===== config.mk =====
export PLATFORM = ihp-sg13g2
export DESIGN_NAME = sm83_bus_arbiter
export DESIGN_NICKNAME = d
export VERILOG_FILES = /design/src/rtl/sm83_pkg.sv /design/src/rtl/sm83_bus_arbiter_oam_dma_seq.sv /design/src/rtl/sm83_bus_arbiter.sv
export SDC_FILE = /design/constraint.sdc
export NUM_CORES = 1
export LEC_CHECK = 0
export BUFFER_PORTS_ARGS = -buffer_cell sg13g2_buf_4
export CORE_MARGIN = 20
export CORE_UTILIZATION = 52
export DETAILED_ROUTE_END_ITERATION = 6
export PLACE_DENSITY = 0.95
export SYNTH_ARGS = -nofsm -noshare
export SYNTH_HDL_FRONTEND = slang
export SYNTH_HIERARCHICAL = 1
export SYNTH_SLANG_ARGS = --single-unit

===== constraint.sdc =====
create_clock -name clk -period 3.1 [get_ports clk]
set_input_delay 0.155 -clock clk [delete_from_list [all_inputs] [get_ports clk]]
set_output_delay 0.155 -clock clk [all_outputs]
set_load 0.05 [all_outputs]

===== src/rtl/sm83_pkg.sv =====
// Shared types and constants for the SM83 memory-bus blocks.
// Holds the bus word types, the OAM DMA state encoding and the fixed
// addresses the bus arbiter decodes.
package sm83_pkg;

    typedef logic [15:0] addr_t;
    typedef logic [7:0]  data_t;

    typedef enum logic [1:0] {
        IDLE   = 2'd0,
        START  = 2'd1,
        ACTIVE = 2'd2
    } dma_state_t;

    localparam addr_t DMA_REG_ADDR = 16'hFF46;
    localparam addr_t OAM_BASE     = 16'hFE00;
    localparam addr_t HRAM_LO      = 16'hFF80;
    localparam addr_t HRAM_HI      = 16'hFFFE;

    // True when an address falls in high RAM, which is never locked out.
    function automatic logic is_hram(input addr_t a);
        return (a >= HRAM_LO) && (a <= HRAM_HI);
    endfunction

    // Sources at or above 0xE0 alias the work-RAM echo, so bit 5 is dropped.
    function automatic data_t clamp_src(input data_t s);
        return (s >= 8'hE0) ? (s & 8'hDF) : s;
    endfunction

endpackage


===== src/rtl/sm83_bus_arbiter_oam_dma_seq.sv =====
// OAM DMA sequencer: FF46 source latch, IDLE/START/ACTIVE FSM, byte slot and
// byte index counters, and the one-cycle completion pulse.
// Optional build macro SM83_DMA_RESTART_EN: when defined, an FF46 write while
// a transfer is pending or running restarts it from the new source; when
// undefined, such a write only updates the readback value.
module oam_dma_seq
    import sm83_pkg::*;
#(
    parameter int CYCLES_PER_BYTE = 1,
    parameter int OAM_LEN         = 160
) (
    input  logic       clk,
    input  logic       rst,
    input  logic       reg_wen,
    input  data_t      reg_wdata,
    output data_t      dma_src,
    output data_t      src_eff,
    output logic [7:0] idx,
    output logic       dma_active,
    output logic       xfer_wen,
    output logic       dma_done
);

    localparam logic [2:0] SLOT_LAST = 3'(CYCLES_PER_BYTE - 1);
    localparam logic [7:0] IDX_LAST  = 8'(OAM_LEN - 1);

    dma_state_t state_q, state_d;
    logic [7:0] idx_q, idx_d;
    logic [2:0] slot_q, slot_d;
    data_t      dma_src_q, dma_src_d;
    data_t      src_cap_q, src_cap_d;
    logic       dma_done_q, dma_done_d;

    // State register: every sequencer flop, cleared by synchronous reset.
    always_ff @(posedge clk) begin
        if (rst) begin
            state_q    <= IDLE;
            idx_q      <= 8'h00;
            slot_q     <= 3'd0;
            dma_src_q  <= 8'h00;
            src_cap_q  <= 8'h00;
            dma_done_q <= 1'b0;
        end else begin
            state_q    <= state_d;
            idx_q      <= idx_d;
            slot_q     <= slot_d;
            dma_src_q  <= dma_src_d;
            src_cap_q  <= src_cap_d;
            dma_done_q <= dma_done_d;
        end
    end

    // Next-state logic: FSM transitions, counter stepping and source capture.
    always_comb begin
        state_d    = state_q;
        idx_d      = idx_q;
        slot_d     = slot_q;
        dma_src_d  = dma_src_q;
        src_cap_d  = src_cap_q;
        dma_done_d = 1'b0;

        // FF46 readback always tracks the last value written.
        if (reg_wen) begin
            dma_src_d = reg_wdata;
        end

        case (state_q)
            IDLE: begin
                if (reg_wen) begin
                    state_d   = START;
                    src_cap_d = clamp_src(reg_wdata);
                end
            end
            START: begin
                state_d = ACTIVE;
                idx_d   = 8'h00;
                slot_d  = 3'd0;
            end
            ACTIVE: begin
                if (slot_q == SLOT_LAST) begin
                    slot_d = 3'd0;
                    if (idx_q == IDX_LAST) begin
                        state_d    = IDLE;
                        idx_d      = 8'h00;
                        dma_done_d = 1'b1;
                    end else begin
                        idx_d = idx_q + 8'd1;
                    end
                end else begin
                    slot_d = slot_q + 3'd1;
                end
            end
            default: begin
                state_d = IDLE;
            end
        endcase

`ifdef SM83_DMA_RESTART_EN
        // A new FF46 write abandons the current transfer without a done pulse.
        if (reg_wen && (state_q != IDLE)) begin
            state_d    = START;
            src_cap_d  = clamp_src(reg_wdata);
            idx_d      = 8'h00;
            slot_d     = 3'd0;
            dma_done_d = 1'b0;
        end
`endif
    end

    // Outputs: bus ownership, per-byte write strobe and registered status.
    always_comb begin
        dma_active = (state_q == ACTIVE);
        xfer_wen   = (state_q == ACTIVE) && (slot_q == 3'd0);
        dma_src    = dma_src_q;
        src_eff    = src_cap_q;
        idx        = idx_q;
        dma_done   = dma_done_q;
    end

endmodule


===== src/rtl/sm83_bus_arbiter.sv =====
// SM83 bus arbiter: sits between the core bus and system memory, owns the
// FF46 OAM DMA register and hands the memory ports to the DMA sequencer
// while a copy runs. HRAM always has its own port and stays CPU-reachable.
// Optional build macro SM83_DMA_RESTART_EN (see oam_dma_seq).
module sm83_bus_arbiter
    import sm83_pkg::*;
#(
    parameter int CYCLES_PER_BYTE = 1,
    parameter int OAM_LEN         = 160
) (
    input  logic        clk,
    input  logic        rst,
    input  logic [15:0] cpu_r_addr,
    input  logic [15:0] cpu_w_addr,
    input  logic [7:0]  cpu_w_data,
    input  logic        cpu_w_wen,
    output logic [7:0]  cpu_r_data,
    output logic [15:0] mem_r_addr,
    input  logic [7:0]  mem_r_data,
    output logic [15:0] mem_w_addr,
    output logic [7:0]  mem_w_data,
    output logic        mem_w_wen,
    output logic [6:0]  hram_r_addr,
    input  logic [7:0]  hram_r_data,
    output logic [6:0]  hram_w_addr,
    output logic [7:0]  hram_w_data,
    output logic        hram_w_wen,
    output logic        dma_active,
    output logic        dma_done
);

    logic       r_is_hram, r_is_reg, w_is_hram, w_is_reg, reg_wen;
    data_t      dma_src, src_eff;
    logic [7:0] idx;
    logic       xfer_wen;

    // Address decode for the CPU read and write ports.
    always_comb begin
        r_is_hram = is_hram(cpu_r_addr);
        r_is_reg  = (cpu_r_addr == DMA_REG_ADDR);
        w_is_hram = is_hram(cpu_w_addr);
        w_is_reg  = (cpu_w_addr == DMA_REG_ADDR);
        reg_wen   = cpu_w_wen && w_is_reg;
    end

    oam_dma_seq #(
        .CYCLES_PER_BYTE (CYCLES_PER_BYTE),
        .OAM_LEN         (OAM_LEN)
    ) u_seq (
        .clk        (clk),
        .rst        (rst),
        .reg_wen    (reg_wen),
        .reg_wdata  (cpu_w_data),
        .dma_src    (dma_src),
        .src_eff    (src_eff),
        .idx        (idx),
        .dma_active (dma_active),
        .xfer_wen   (xfer_wen),
        .dma_done   (dma_done)
    );

    // Port muxing: DMA owns mem while active; HRAM and FF46 bypass mem always.
    always_comb begin
        hram_r_addr = cpu_r_addr[6:0];
        hram_w_addr = cpu_w_addr[6:0];
        hram_w_data = cpu_w_data;
        hram_w_wen  = cpu_w_wen && w_is_hram;

        if (r_is_hram) begin
            cpu_r_data = hram_r_data;
        end else if (r_is_reg) begin
            cpu_r_data = dma_src;
        end else if (dma_active) begin
            cpu_r_data = 8'hFF;
        end else begin
            cpu_r_data = mem_r_data;
        end

        if (dma_active) begin
            mem_r_addr = {src_eff, idx};
            mem_w_addr = OAM_BASE + {8'h00, idx};
            mem_w_data = mem_r_data;
            mem_w_wen  = xfer_wen;
        end else begin
            mem_r_addr = cpu_r_addr;
            mem_w_addr = cpu_w_addr;
            mem_w_data = cpu_w_data;
            mem_w_wen  = cpu_w_wen && !w_is_hram && !w_is_reg;
        end
    end

endmodule


After elaboration in Yosys (flattened, before gate mapping)
Index checks and enable logic that the tools add are counted.

Word-level logic and storage cells: 58. Memory bits (writable): 0. Bits in latches: 0. Output and inout bits: 74. Memories kept: 0. Input port bits: 59. Memory bits (read-only): 0. Register bits: 30.

Bitwise logic cells: 2. Eq/ne operators: 8. Reduce and logical (&&, ||, !) cells: 16. Muxes and demuxes: 18. Div/mod/pow operators: 0. $add $sub $neg: 3. Multipliers: 0. Order comparisons: 5. Shift-type cells: 0.

Operators by type and width (number): 2-to-1 mux 8 bit (6); == test 16 bit, second input constant (2); >= comparator 16 bit, second input constant (2); less-or-equal comparator 16 bit, second input constant (2); 2-to-1 mux 16 bit (2); one-hot mux 8 bit (2 select lines) (1); adder 10 x 9 -> 11 bit, first input constant (1); adder 8 x 1 -> 8 bit, second input constant (1); == test 8 bit, second input constant (1); >= comparator 8 bit, second input constant (1); logical AND 1 bit (7); 2-to-1 mux 2 bit (3); 2-to-1 mux 6 bit (1); one-hot mux 2 bit (3 select lines) (1); one-hot mux 3 bit (2 select lines) (1); != test 2 x 1 -> 1 bit, second input constant (2); AND reduction 2 bit (2); adder 3 x 1 -> 3 bit, second input constant (1); logical NOT 3 bit (1); 2-to-1 mux 3 bit (1); AND reduction 3 bit (1); OR reduction 3 bit (1); == test 2 x 1 -> 1 bit, second input constant (1); == test 2 bit, second input constant (1); 6 further kinds (9).

Logic depth before layout (Yosys ltp)
Gate-level depths: netlist (run 1).

Word-level depth: 6. Depth in mapped cells: 8. Mapped depth without buffers: 6.

Cells and area by module
The synthesis (run 1) kept the hierarchy.

Modules (own cells, without submodules): oam_dma_seq (sequential area each 1469.7 um^2, area an instance 2672.6 um^2, cells each 158, times used 1); sm83_bus_arbiter (sequential area each 0.0 um^2, area an instance 1489.6 um^2, cells each 129, times used 1).

Least setup slack after synthesis (run 1)
OpenSTA, ideal clock, no wires.

Path type: flip-flop to output port. Start: register u_seq.state_q[0]. End: output port mem_r_addr[12]. Setup slack: 1.750 ns. Buffers on the path: 2. Data required time: 2.945 ns. Data arrival time: 1.195 ns. Stages on the path, launching flop included: 6. Cell sequence: dfrbpq_1 nand2b_2 inv_2 buf_2 buf_1 mux2_1.

Longest elaborated chain between the ends: 2.

Ends and longest elaborated chain: from (decl) (RTL line sm83_bus_arbiter_oam_dma_seq.sv:27) `dma_state_t state_q, state_d;`; from (signal assigned) (RTL line sm83_bus_arbiter_oam_dma_seq.sv:44) `state_q <= state_d;`; == test 2 bit (RTL line sm83_bus_arbiter_oam_dma_seq.sv:112) `dma_active = (state_q == ACTIVE);`; net dma_active (RTL line sm83_bus_arbiter.sv:28) `output logic dma_active,`; 2-to-1 mux 16 bit (RTL line sm83_bus_arbiter.sv:79) `if (dma_active) begin`; to (decl) (RTL line sm83_bus_arbiter.sv:18) `output logic [15:0] mem_r_addr,`.

The timed path passes the listed nets, and every way through them passes these cells.

Worst setup path in the final report (run 1)
Start: register u_seq.state_q[0]. End: output port cpu_r_data[2].

Longest elaborated chain between the ends: 4.

Ends and longest elaborated chain: == test 2 bit (RTL line sm83_bus_arbiter_oam_dma_seq.sv:112); 2-to-1 mux 8 bit (RTL line sm83_bus_arbiter.sv:73) `end else if (dma_active) begin`; 2-to-1 mux 8 bit (RTL line sm83_bus_arbiter.sv:71) `end else if (r_is_reg) begin`; 2-to-1 mux 8 bit (RTL line sm83_bus_arbiter.sv:69) `if (r_is_hram) begin`; to (decl) (RTL line sm83_bus_arbiter.sv:17) `output logic [7:0] cpu_r_data,`.

Every way passes these cells.

==> run_results.csv, run 1 <==
group,metric,value,unit
clock_network,numCtsBuffers,9,
sta,hold_viol,0,
sta,setup_violations,0,
drt,wire_per_inst,27.8,um
placement,placed_area,0.00614,mm2
clock_network,cts_root_buf,"buf_4",
final_layout,multi_input_area,0.00235,mm2
sta,clock_skew,0.00616,ns
synth,synth_top_area_frac,0.353,
critical_path,regToRegEndpoint,"u_seq/idx[2]$_SDFFE_PP0P_",
sta,drv_slew,0,
sta,maxSlewHeadroom,0.902,
global_routing,grt_first_pass_wirelength,18000,um
final_layout,ff_latch_area,0.00147,mm2
clock_network,post_cts_resized,0,
clock_network,htree_levels,3,
drt,drt-initial-drc-count,177,
die,nWellTaps,0,
run,cap_violations,0,
global_routing,grt_pass1_vias,2508,
critical_path,crit_path_top_delay_cell,"dfrbpq_1",
global_routing,grt_usage,0.0992,
drt,drt_wl_total,12400,um
critical_path,worstPathArrival,1.71,ns
die,die_y,129,um
synth,ys_seq_elements,30,
sta,period_share,0.600,
synth,syn_inst,287,
die,ios,133,
critical_path,path_cells,"nand2b_2 -> inv_2 -> buf_1 -> buf_1 -> buf_1 -> nor2_1 -> o21ai_1 -> mux2_1 -> buf_4",
sta,drv_fanout,0,
clock_network,cts_tree,"done",
sta,fmax,537,MHz
clock_network,cts.sinks,30,
placement,dp_hpwl,10600,um
power_and_ir_drop,cellPowerDensity,152,mW/mm2
clock_network,cts_setup_buffers,0,
global_routing,grt_max_degree,9,
final_layout,diodes,0,
synth,synth.avg_cell_area,14.5,um2
power_and_ir_drop,p_leak,130,nW
sta,rsz0062_at_grt,"no",
sta,max_slew.worst_pin.slew,0.245,ns
synth,synth_top_area_cell,"dfrbpq_1",
sta,fin_crit,1.86,ns
critical_path,crit_family,"buffers and inverters",
die,core,0.00742,mm2
drt,drc_errors,0,
placement,gp_congestion,0.550,
final_layout,nets,504,
final_layout,drive_gt1_frac,0.342,
critical_path,crit_end,"cpu_r_data[2]",
die,num_rows,22,
final_layout,final_area,0.00628,mm2
final_layout,layout-area-overhead-vs-synth,50.8,%
synth,synth_warnings,4,
critical_path,worst-path-stages,9,
sta,tns,0,ns
synth,yosys-top-cells-area,"dfrbpq_1 35%, mux2_1 17%, nand2_1 5.9%, buf_1 5.4%, a21oi_1 4.8%",
drt,ant_nets,0,
critical_path,crit_path_end_kind,"output pin",
critical_path,cp_slowest_stage_delay,0.22,ns
critical_path,worstSetupPathType,"flop to output pin",
outcome,status,"complete, no violations",
synth,syn_area,0.00416,mm2
critical_path,cp_common_cell,"buf_1",
clock_network,clk_latency,0.22,ns
synth,synth-main-ff-cell,"dfrbpq_1",
min_path,min_path_type,"input pin to flop",
die,die_area,0.0168,mm2
critical_path,r2r_setup_slack,1.83,ns
critical_path,cp_max_fo,8,
placement,io_buffers,132,
drt,drt_pass1_iterations,4,
synth,synth_cell_types,36,
drt,vias_per_cell,5.66,
clock_network,clk_pin_slew,0.04,ns
drt,via_count,2520,
critical_path,cp-startpoint,"u_seq/state_q[0]$_SDFFE_PP0P_",
global_routing,gr-total-overflow,0,
critical_path,worst_setup_path_start_kind,"flop",
clock_network,cts_hold_buf,0,
final_layout,nFillCells,274,
critical_path,worstPathRequired,2.94,ns
critical_path,reg2reg_depth,7,
clock_network,clock_path_buffers,2,
global_routing,antenna_found_initial,0,
critical_path,worstPathBufferInverterCount,5,
synth,ys_seq_area_frac,0.353,
die,die_x,129,um
power_and_ir_drop,ir_drop,2.11,mV
die,start_util,0.561,
critical_path,worstReg2RegStart,"u_seq/state_q[0]$_SDFFE_PP0P_",
## worst min-delay path by stage
stage | startpoint | to | slack, ns | cells after the start
6_report | cpu_w_data[0] | u_seq/src_eff[0]$_SDFFE_PP0P_ | 0.13 | 3
5_1_grt | cpu_w_data[4] | u_seq/src_eff[4]$_SDFFE_PP0P_ | 0.12 | 3
4_1_cts | cpu_w_data[4] | u_seq/src_eff[4]$_SDFFE_PP0P_ | 0.12 | 3
3_5_place_dp | u_seq/src_eff[4]$_SDFFE_PP0P_ | u_seq/src_eff[4]$_SDFFE_PP0P_ | 0.29 | 2
3_3_place_gp | u_seq/src_eff[0]$_SDFFE_PP0P_ | u_seq/src_eff[0]$_SDFFE_PP0P_ | 0.29 | 2
2_1_floorplan | rst | u_seq/dma_src[5]$_SDFFE_PP0P_ | 0.21 | 1
## cells in the final DEF, fill, tap and decap left out, drive strengths merged, types with 5 or more instances in the layout
cell type    n
nor2b        5
nand2       34
a21oi       23
nand3       18
tiehi       30
buf        162
mux2        40
nand2b      11
nor3         6
nand4        9
or2          8
dfrbpq      30
nor2        22
inv          8
o21ai       17
## synthesized netlist by cell type, types with 3 or more instances
| library cell | number |
|---|---|
| nor2_1 | 20 |
| nor3_1 | 5 |
| and2_1 | 4 |
| nand2b_1 | 10 |
| nand2_1 | 34 |
| buf_1 | 31 |
| a21oi_1 | 22 |
| nand4_1 | 9 |
| o21ai_1 | 17 |
| buf_8 | 3 |
| xor2_1 | 3 |
| nand3_1 | 18 |
| dfrbpq_1 | 30 |
| nor2b_1 | 5 |
| mux2_1 | 39 |
| inv_1 | 5 |
| or2_1 | 8 |
## where the power goes
group | switching [mW] | internal (mW)
Sequential | 0.000000728 | 0.523
Combinational | 0.129 | 0.0948
Clock | 0.0973 | 0.108
Total | 0.227 | 0.725
## worst register-to-register path, delay by kind of cell (launching register included)
family	cells	stage delay, ns
flip-flops	1	0.22
XOR/XNOR	1	0.13
buffers and inverters	3	0.42
AND/OR/NAND/NOR	3	0.38
## kinds of logic after synthesis
group,synth area share
AOI/OAI and AO/OA,0.0976
DFF,0.353
other,0.00174
muxes,0.175
buffers and inverters,0.0815
and+or+nand+nor,0.277
xor gates and xnor gates,0.0139
## registers in the layout, indices dropped and copies added (netlist names)
signal / count
u_seq/dma_src: 8
u_seq/state_q: 2
u_seq/idx: 8
u_seq/slot_q: 3
u_seq/dma_done: 1
u_seq/src_eff: 8
## layout make-up
type / count / area share
clock buffers: 9 / 0.0208
inverters: 6 / 0.00549
tie cells: 30 / 0.0347
clock inverters: 2 / 0.00173
repair buffers: 153 / 0.329
multi-input cells: 215 / 0.374
flip-flops and latches: 30 / 0.234
## metal layers
metal | vias up | wire, um | track usage | share of wire
Metal3 | 94 | 5460 | 0.145 | 0.44
Metal5 | - | 0 | 0 | 0
Metal4 | 0 | 493 | 0 | 0.040
Metal2 | 1139 | 6410 | 0.268 | 0.52
Metal1 | 1287 | - | - | -
## metrics by stage
step                       util  worst slack [ns]  hold slack (ns)  total power [mW]  cells
after floorplan               -              1.75            0.208             0.641    316
after global placement    0.826              1.59            0.291             0.749    434
after detailed placement  0.826              1.48            0.294             0.752    434
after CTS                 0.846              1.24            0.117             0.953    445
after global routing      0.846              1.10            0.118             0.977    445
final                     0.846              1.24            0.125             0.952    445
No activity file was read; power rests on OpenSTA's default activity.
==> inputs of run 2 (changes only) <==
--- a/config.mk
+++ b/config.mk
@@ -7,9 +7,9 @@
 export LEC_CHECK = 0
 export BUFFER_PORTS_ARGS = -buffer_cell sg13g2_buf_4
 export CORE_MARGIN = 20
-export CORE_UTILIZATION = 52
+export CORE_UTILIZATION = 48
 export DETAILED_ROUTE_END_ITERATION = 6
-export PLACE_DENSITY = 0.95
+export PLACE_DENSITY = 0.93
 export SYNTH_ARGS = -nofsm -noshare
 export SYNTH_HDL_FRONTEND = slang
 export SYNTH_HIERARCHICAL = 1
==> constraint.sdc (replaced) <==
create_clock -name clk -period 1.9 [get_ports clk]
set_input_delay 0.095 -clock clk [delete_from_list [all_inputs] [get_ports clk]]
set_output_delay 0.095 -clock clk [all_outputs]
set_load 0.05 [all_outputs]
==> run 2 against run 1 <==
Effect of this change:
- count of clock-buffer cells in the layout unchanged
- critical path type unchanged
- die area up 5.7%
- clock skew down 0.0037 ns
- setup slack worse by 0.92 ns
- core utilization down 6.7 points
==> run_results.csv, run 2 (synthesized netlist as in run 1, its figures left out) <==
group,metric,value,unit
final_layout,diodes,0,
clock_network,cts_root_buf,"buf_4",
global_routing,grt_max_degree,9,
min_path,min_path_type,"input pin to flop",
global_routing,gr-total-overflow,0,
clock_network,cts.sinks,30,
drt,via_count,2548,
sta,drv_slew,0,
die,ios,133,
power_and_ir_drop,p_leak,165,nW
drt,wire_per_inst,28.3,um
sta,tns,0,ns
die,die_x,133,um
global_routing,antenna_found_initial,0,
die,num_rows,23,
die,nWellTaps,0,
critical_path,worstPathArrival,1.48,ns
drt,drt-initial-drc-count,96,
die,core,0.00805,mm2
final_layout,layout-area-overhead-vs-synth,50.7,%
final_layout,most-common-layout-cells,"141 x buf_4, 39 x mux2_1, 34 x nand2_1",
critical_path,worstSetupPathType,"flop to output pin",
placement,place_ws,0.581,ns
die,die_y,133,um
clock_network,clock_path_buffers,2,
placement,dp_hpwl,10900,um
placement,io_buffers,132,
clock_network,clk_latency,0.21,ns
clock_network,cts_hold_buf,0,
global_routing,grt_pass1_vias,2544,
final_layout,nFillCells,346,
clock_network,numCtsBuffers,9,
final_layout,nets,503,
global_routing,grt_first_pass_wirelength,18700,um
sta,rsz0062_at_grt,"no",
global_routing,grt_usage,0.0964,
sta,period_share,0.830,
sta,fin_crit,1.58,ns
final_layout,final_core_util,0.779,
sta,max_slew.worst_pin.slew,0.235,ns
final_layout,layout.cells.non_filler,444,
die,start_util,0.517,
critical_path,crit_path_end_kind,"output pin",
critical_path,worst_setup_path_start_kind,"flop",
power_and_ir_drop,cellPowerDensity,246,mW/mm2
drt,drt_wl_total,12600,um
drt,ant_nets,0,
clock_network,cts_tree,"done",
placement,gp_congestion,0.613,
sta,drv_fanout,0,
critical_path,cp_max_fo,8,
drt,vias_per_cell,5.74,
sta,setup_slack,0.324,ns
outcome,status,"complete, no violations",
sta,setup_violations,0,
run,cap_violations,0,
final_layout,final_common_cell,"buf_4",
sta,finalHoldWorstSlack,0.0666,ns
clock_network,post_cts_resized,0,
die,die_area,0.0177,mm2
power_and_ir_drop,ir_drop,2.22,mV
sta,fmax,634,MHz
drt,drc_errors,0,
sta,maxSlewHeadroom,0.906,
critical_path,worstPathRequired,1.80,ns
clock_network,clk_pin_slew,0.04,ns
clock_network,cts_setup_buffers,0,
final_layout,drive_gt1_frac,0.342,
placement,dp.cells,433,
drt,drt_pass1_iterations,4,
clock_network,htree_levels,3,
sta,clock_skew,0.00246,ns
sta,hold_viol,0,
-- run 2: changes by cell type in the layout (fill, tap and decap cells not counted) --
cell | before | now
buf_1 | 21 | 20
-- run 2: worst paths after layout --
kind         cells past startpoint  slack, ns                             to                     startpoint
max                              6       0.32                 mem_r_addr[15]  u_seq/state_q[0]$_SDFFE_PP0P_
min reg2reg                      2       0.30  u_seq/src_eff[7]$_SDFFE_PP0P_  u_seq/src_eff[7]$_SDFFE_PP0P_
min                              3       0.07  u_seq/dma_src[5]$_SDFFE_PP0P_                  cpu_w_data[5]
max reg2reg                      6       0.63      u_seq/idx[7]$_SDFFE_PP0P_  u_seq/state_q[0]$_SDFFE_PP0P_
-- run 2: where the power goes --
group	internal (mW)	total (mW)	switching [mW]
Clock	0.176	0.325	0.149
Combinational	0.155	0.366	0.211
Sequential	0.853	0.853	0.00000126
-- run 2: per-stage QoR --
| stage | instance area, um2 | power (mW) |
|---|---|---|
| 2_1_floorplan | 4370 | 1.05 |
| 3_3_place_gp | 6130 | 1.22 |
| 3_5_place_dp | 6130 | 1.23 |
| 4_1_cts | 6270 | 1.55 |
| 5_1_grt | 6270 | 1.59 |
| 6_report | 6270 | 1.54 |
-- run 2: final cells by class --
cell class                 instances  area [um2]  area share
timing repair buffer             152        2060       0.329
tie                               30         218      0.0347
clock inverter                     2        10.9     0.00174
sequential                        30        1470       0.234
multi-input combinational        215        2350       0.374
clock buffer                       9         131      0.0208
inverter                           6        34.5     0.00550
-- run 2: critical path, stage by stage (launching register included) --
cell      delay (ns)
dfrbpq_1        0.22
nand2b_2        0.17
inv_2           0.11
buf_1           0.18
buf_1           0.25
mux2_1          0.22
buf_4           0.11
-- run 2: layer usage --
metal	routed length, um	track usage	vias up
Metal1	-	-	1282
Metal2	7000	0.266	1204
Metal3	5250	0.136	62
Metal4	329	0	0
Metal5	0	0	-
==> inputs of run 3 (changes only) <==
==> constraint.sdc (replaced) <==
create_clock -name clk -period 1.5 [get_ports clk]
set_input_delay 0.075 -clock clk [delete_from_list [all_inputs] [get_ports clk]]
set_output_delay 0.075 -clock clk [all_outputs]
set_load 0.05 [all_outputs]
==> run 3 against run 2 <==
Effect of this change:
- register-to-register slack got worse by 0.30 ns
- non-clock buffer count grew 4
- count of clock-buffer cells in the layout unchanged
- routed wire length rose by 3.2%
- worst hold slack worse by 0.021 ns
- clock skew increased by 0.0058 ns
- power up 27%
- via count grew 1.8%
- sequential power grew 27%
==> run_results.csv, run 3 (synthesized netlist as in run 1, its figures left out) <==
group,metric,value,unit
outcome,status,"complete, no violations",
clock_network,htree_levels,3,
drt,drt-initial-drc-count,150,
final_layout,final_common_cell,"buf_4",
sta,setup_violations,0,
global_routing,grt_pass1_vias,2514,
sta,period_share,0.924,
sta,drv_fanout,0,
sta,drv_slew,0,
die,ios,133,
final_layout,most-common-layout-cells,"143 x buf_4, 39 x mux2_1, 34 x nand2_1",
clock_network,clk_pin_slew,0.04,ns
final_layout,layout-area-overhead-vs-synth,52.1,%
die,start_util,0.517,
placement,gp_congestion,0.622,
drt,drc_errors,0,
global_routing,use_metal2,0.267,
final_layout,multi_input_area,0.00235,mm2
sta,rsz0062_at_grt,"no",
global_routing,grt_first_pass_wirelength,18800,um
power_and_ir_drop,p_leak,163,nW
power_and_ir_drop,total_power,1.96,mW
sta,fin_crit,1.39,ns
critical_path,worstSetupPathType,"flop to output pin",
die,die_y,133,um
final_layout,nFillCells,339,
final_layout,diodes,0,
drt,drt_wl_total,13000,um
die,die_area,0.0177,mm2
clock_network,cts.sinks,30,
critical_path,worst_setup_path_start_kind,"flop",
final_layout,ff_latch_area,0.00147,mm2
final_layout,drive_gt1_frac,0.355,
die,die_x,133,um
global_routing,grt_util_metal3,0.137,
sta,setup_slack,0.114,ns
die,nWellTaps,0,
final_layout,nets,507,
global_routing,antenna_found_initial,0,
placement,dp_hpwl,11000,um
clock_network,cts_setup_buffers,0,
drt,vias_per_cell,5.79,
global_routing,metal4_usage,0.00613,
placement,io_buffers,132,
drt,drt_pass1_iterations,4,
global_routing,grt_max_degree,9,
critical_path,worstPathRequired,1.42,ns
power_and_ir_drop,cellPowerDensity,310,mW/mm2
final_layout,final_core_util,0.786,
drt,wire_per_inst,29.0,um
clock_network,cts_tree,"done",
drt,ant_nets,0,
sta,clock_skew,0.00829,ns
die,num_rows,23,
min_path,min_path_type,"input pin to flop",
global_routing,busiest_layer,"Metal2",
final_layout,layout.cells.non_filler,448,
drt,via_count,2595,
sta,fmax,721,MHz
sta,tns,0,ns
run,cap_violations,0,
clock_network,clk_latency,0.22,ns
sta,maxSlewHeadroom,0.900,
placement,dp.cells,436,
power_and_ir_drop,ir_drop,2.29,mV
critical_path,cp_max_fo,8,
sta,hold_viol,0,
placement,place_ws,0.226,ns
global_routing,grt_usage,0.0981,
critical_path,worstPathArrival,1.31,ns
clock_network,cts_root_buf,"buf_4",
clock_network,clock_path_buffers,2,
sta,max_slew.worst_pin.slew,0.252,ns
die,core,0.00805,mm2
global_routing,gr-total-overflow,0,
clock_network,numCtsBuffers,9,
critical_path,crit_path_end_kind,"output pin",
-- run 3: changes by cell type in the layout (fill, tap and decap cells not counted) --
cell           delta
buf_1             -4
buf_2             +5
dlygate4sd3_1     +1
buf_4             +2
-- run 3: through the flow --
step           area [um2]  hold slack (ns)
2_1_floorplan        4370            0.128
3_3_place_gp         6160            0.220
3_5_place_dp         6160            0.222
4_1_cts              6320           0.0369
5_1_grt              6330           0.0362
6_report             6330           0.0459
-- run 3: path summary, 6_finish.rpt --
path / start / depth (start not counted) / slack, ns / endpoint
worst max-delay path: u_seq/state_q[0]$_SDFFE_PP0P_ / 6 / 0.11 / mem_r_addr[6]
worst max register to register: u_seq/state_q[0]$_SDFFE_PP0P_ / 6 / 0.33 / u_seq/idx[7]$_SDFFE_PP0P_
worst min register to register: u_seq/src_eff[7]$_SDFFE_PP0P_ / 2 / 0.30 / u_seq/src_eff[7]$_SDFFE_PP0P_
worst min-delay path: cpu_w_data[7] / 3 / 0.05 / u_seq/src_eff[7]$_SDFFE_PP0P_
-- run 3: what timing repair did --
item,CTS,global route
pin swaps,0,0
endpoints found under the setup margin,7,13
hold buffers,1,0
resized for setup,1,5
hold endpoints to repair,3,0
-- run 3: final cells by class --
cell class              count  share of cell area
repair buffers            156               0.335
clock buffers               9              0.0206
clock inverters             2             0.00172
flip-flops and latches     30               0.232
tie cells                  30              0.0344
multi-input cells         215               0.370
inverters                   6             0.00544
-- run 3: critical path: stages (launching register included) --
cell      delay, ns
dfrbpq_1       0.22
nand2b_2       0.17
inv_2          0.09
buf_4          0.14
buf_1          0.15
mux2_2         0.21
buf_4          0.11
-- run 3: layer usage --
layer	share of wire	routed length, um
Metal5	0	0
Metal4	0.037	486
Metal3	0.41	5300
Metal2	0.55	7190
-- run 3: power by group --
part	total [mW]	switching [mW]	internal, mW
Sequential	1.08	0.00000155	1.08
Clock	0.415	0.192	0.223
Combinational	0.468	0.270	0.197
Total	1.96	0.462	1.50
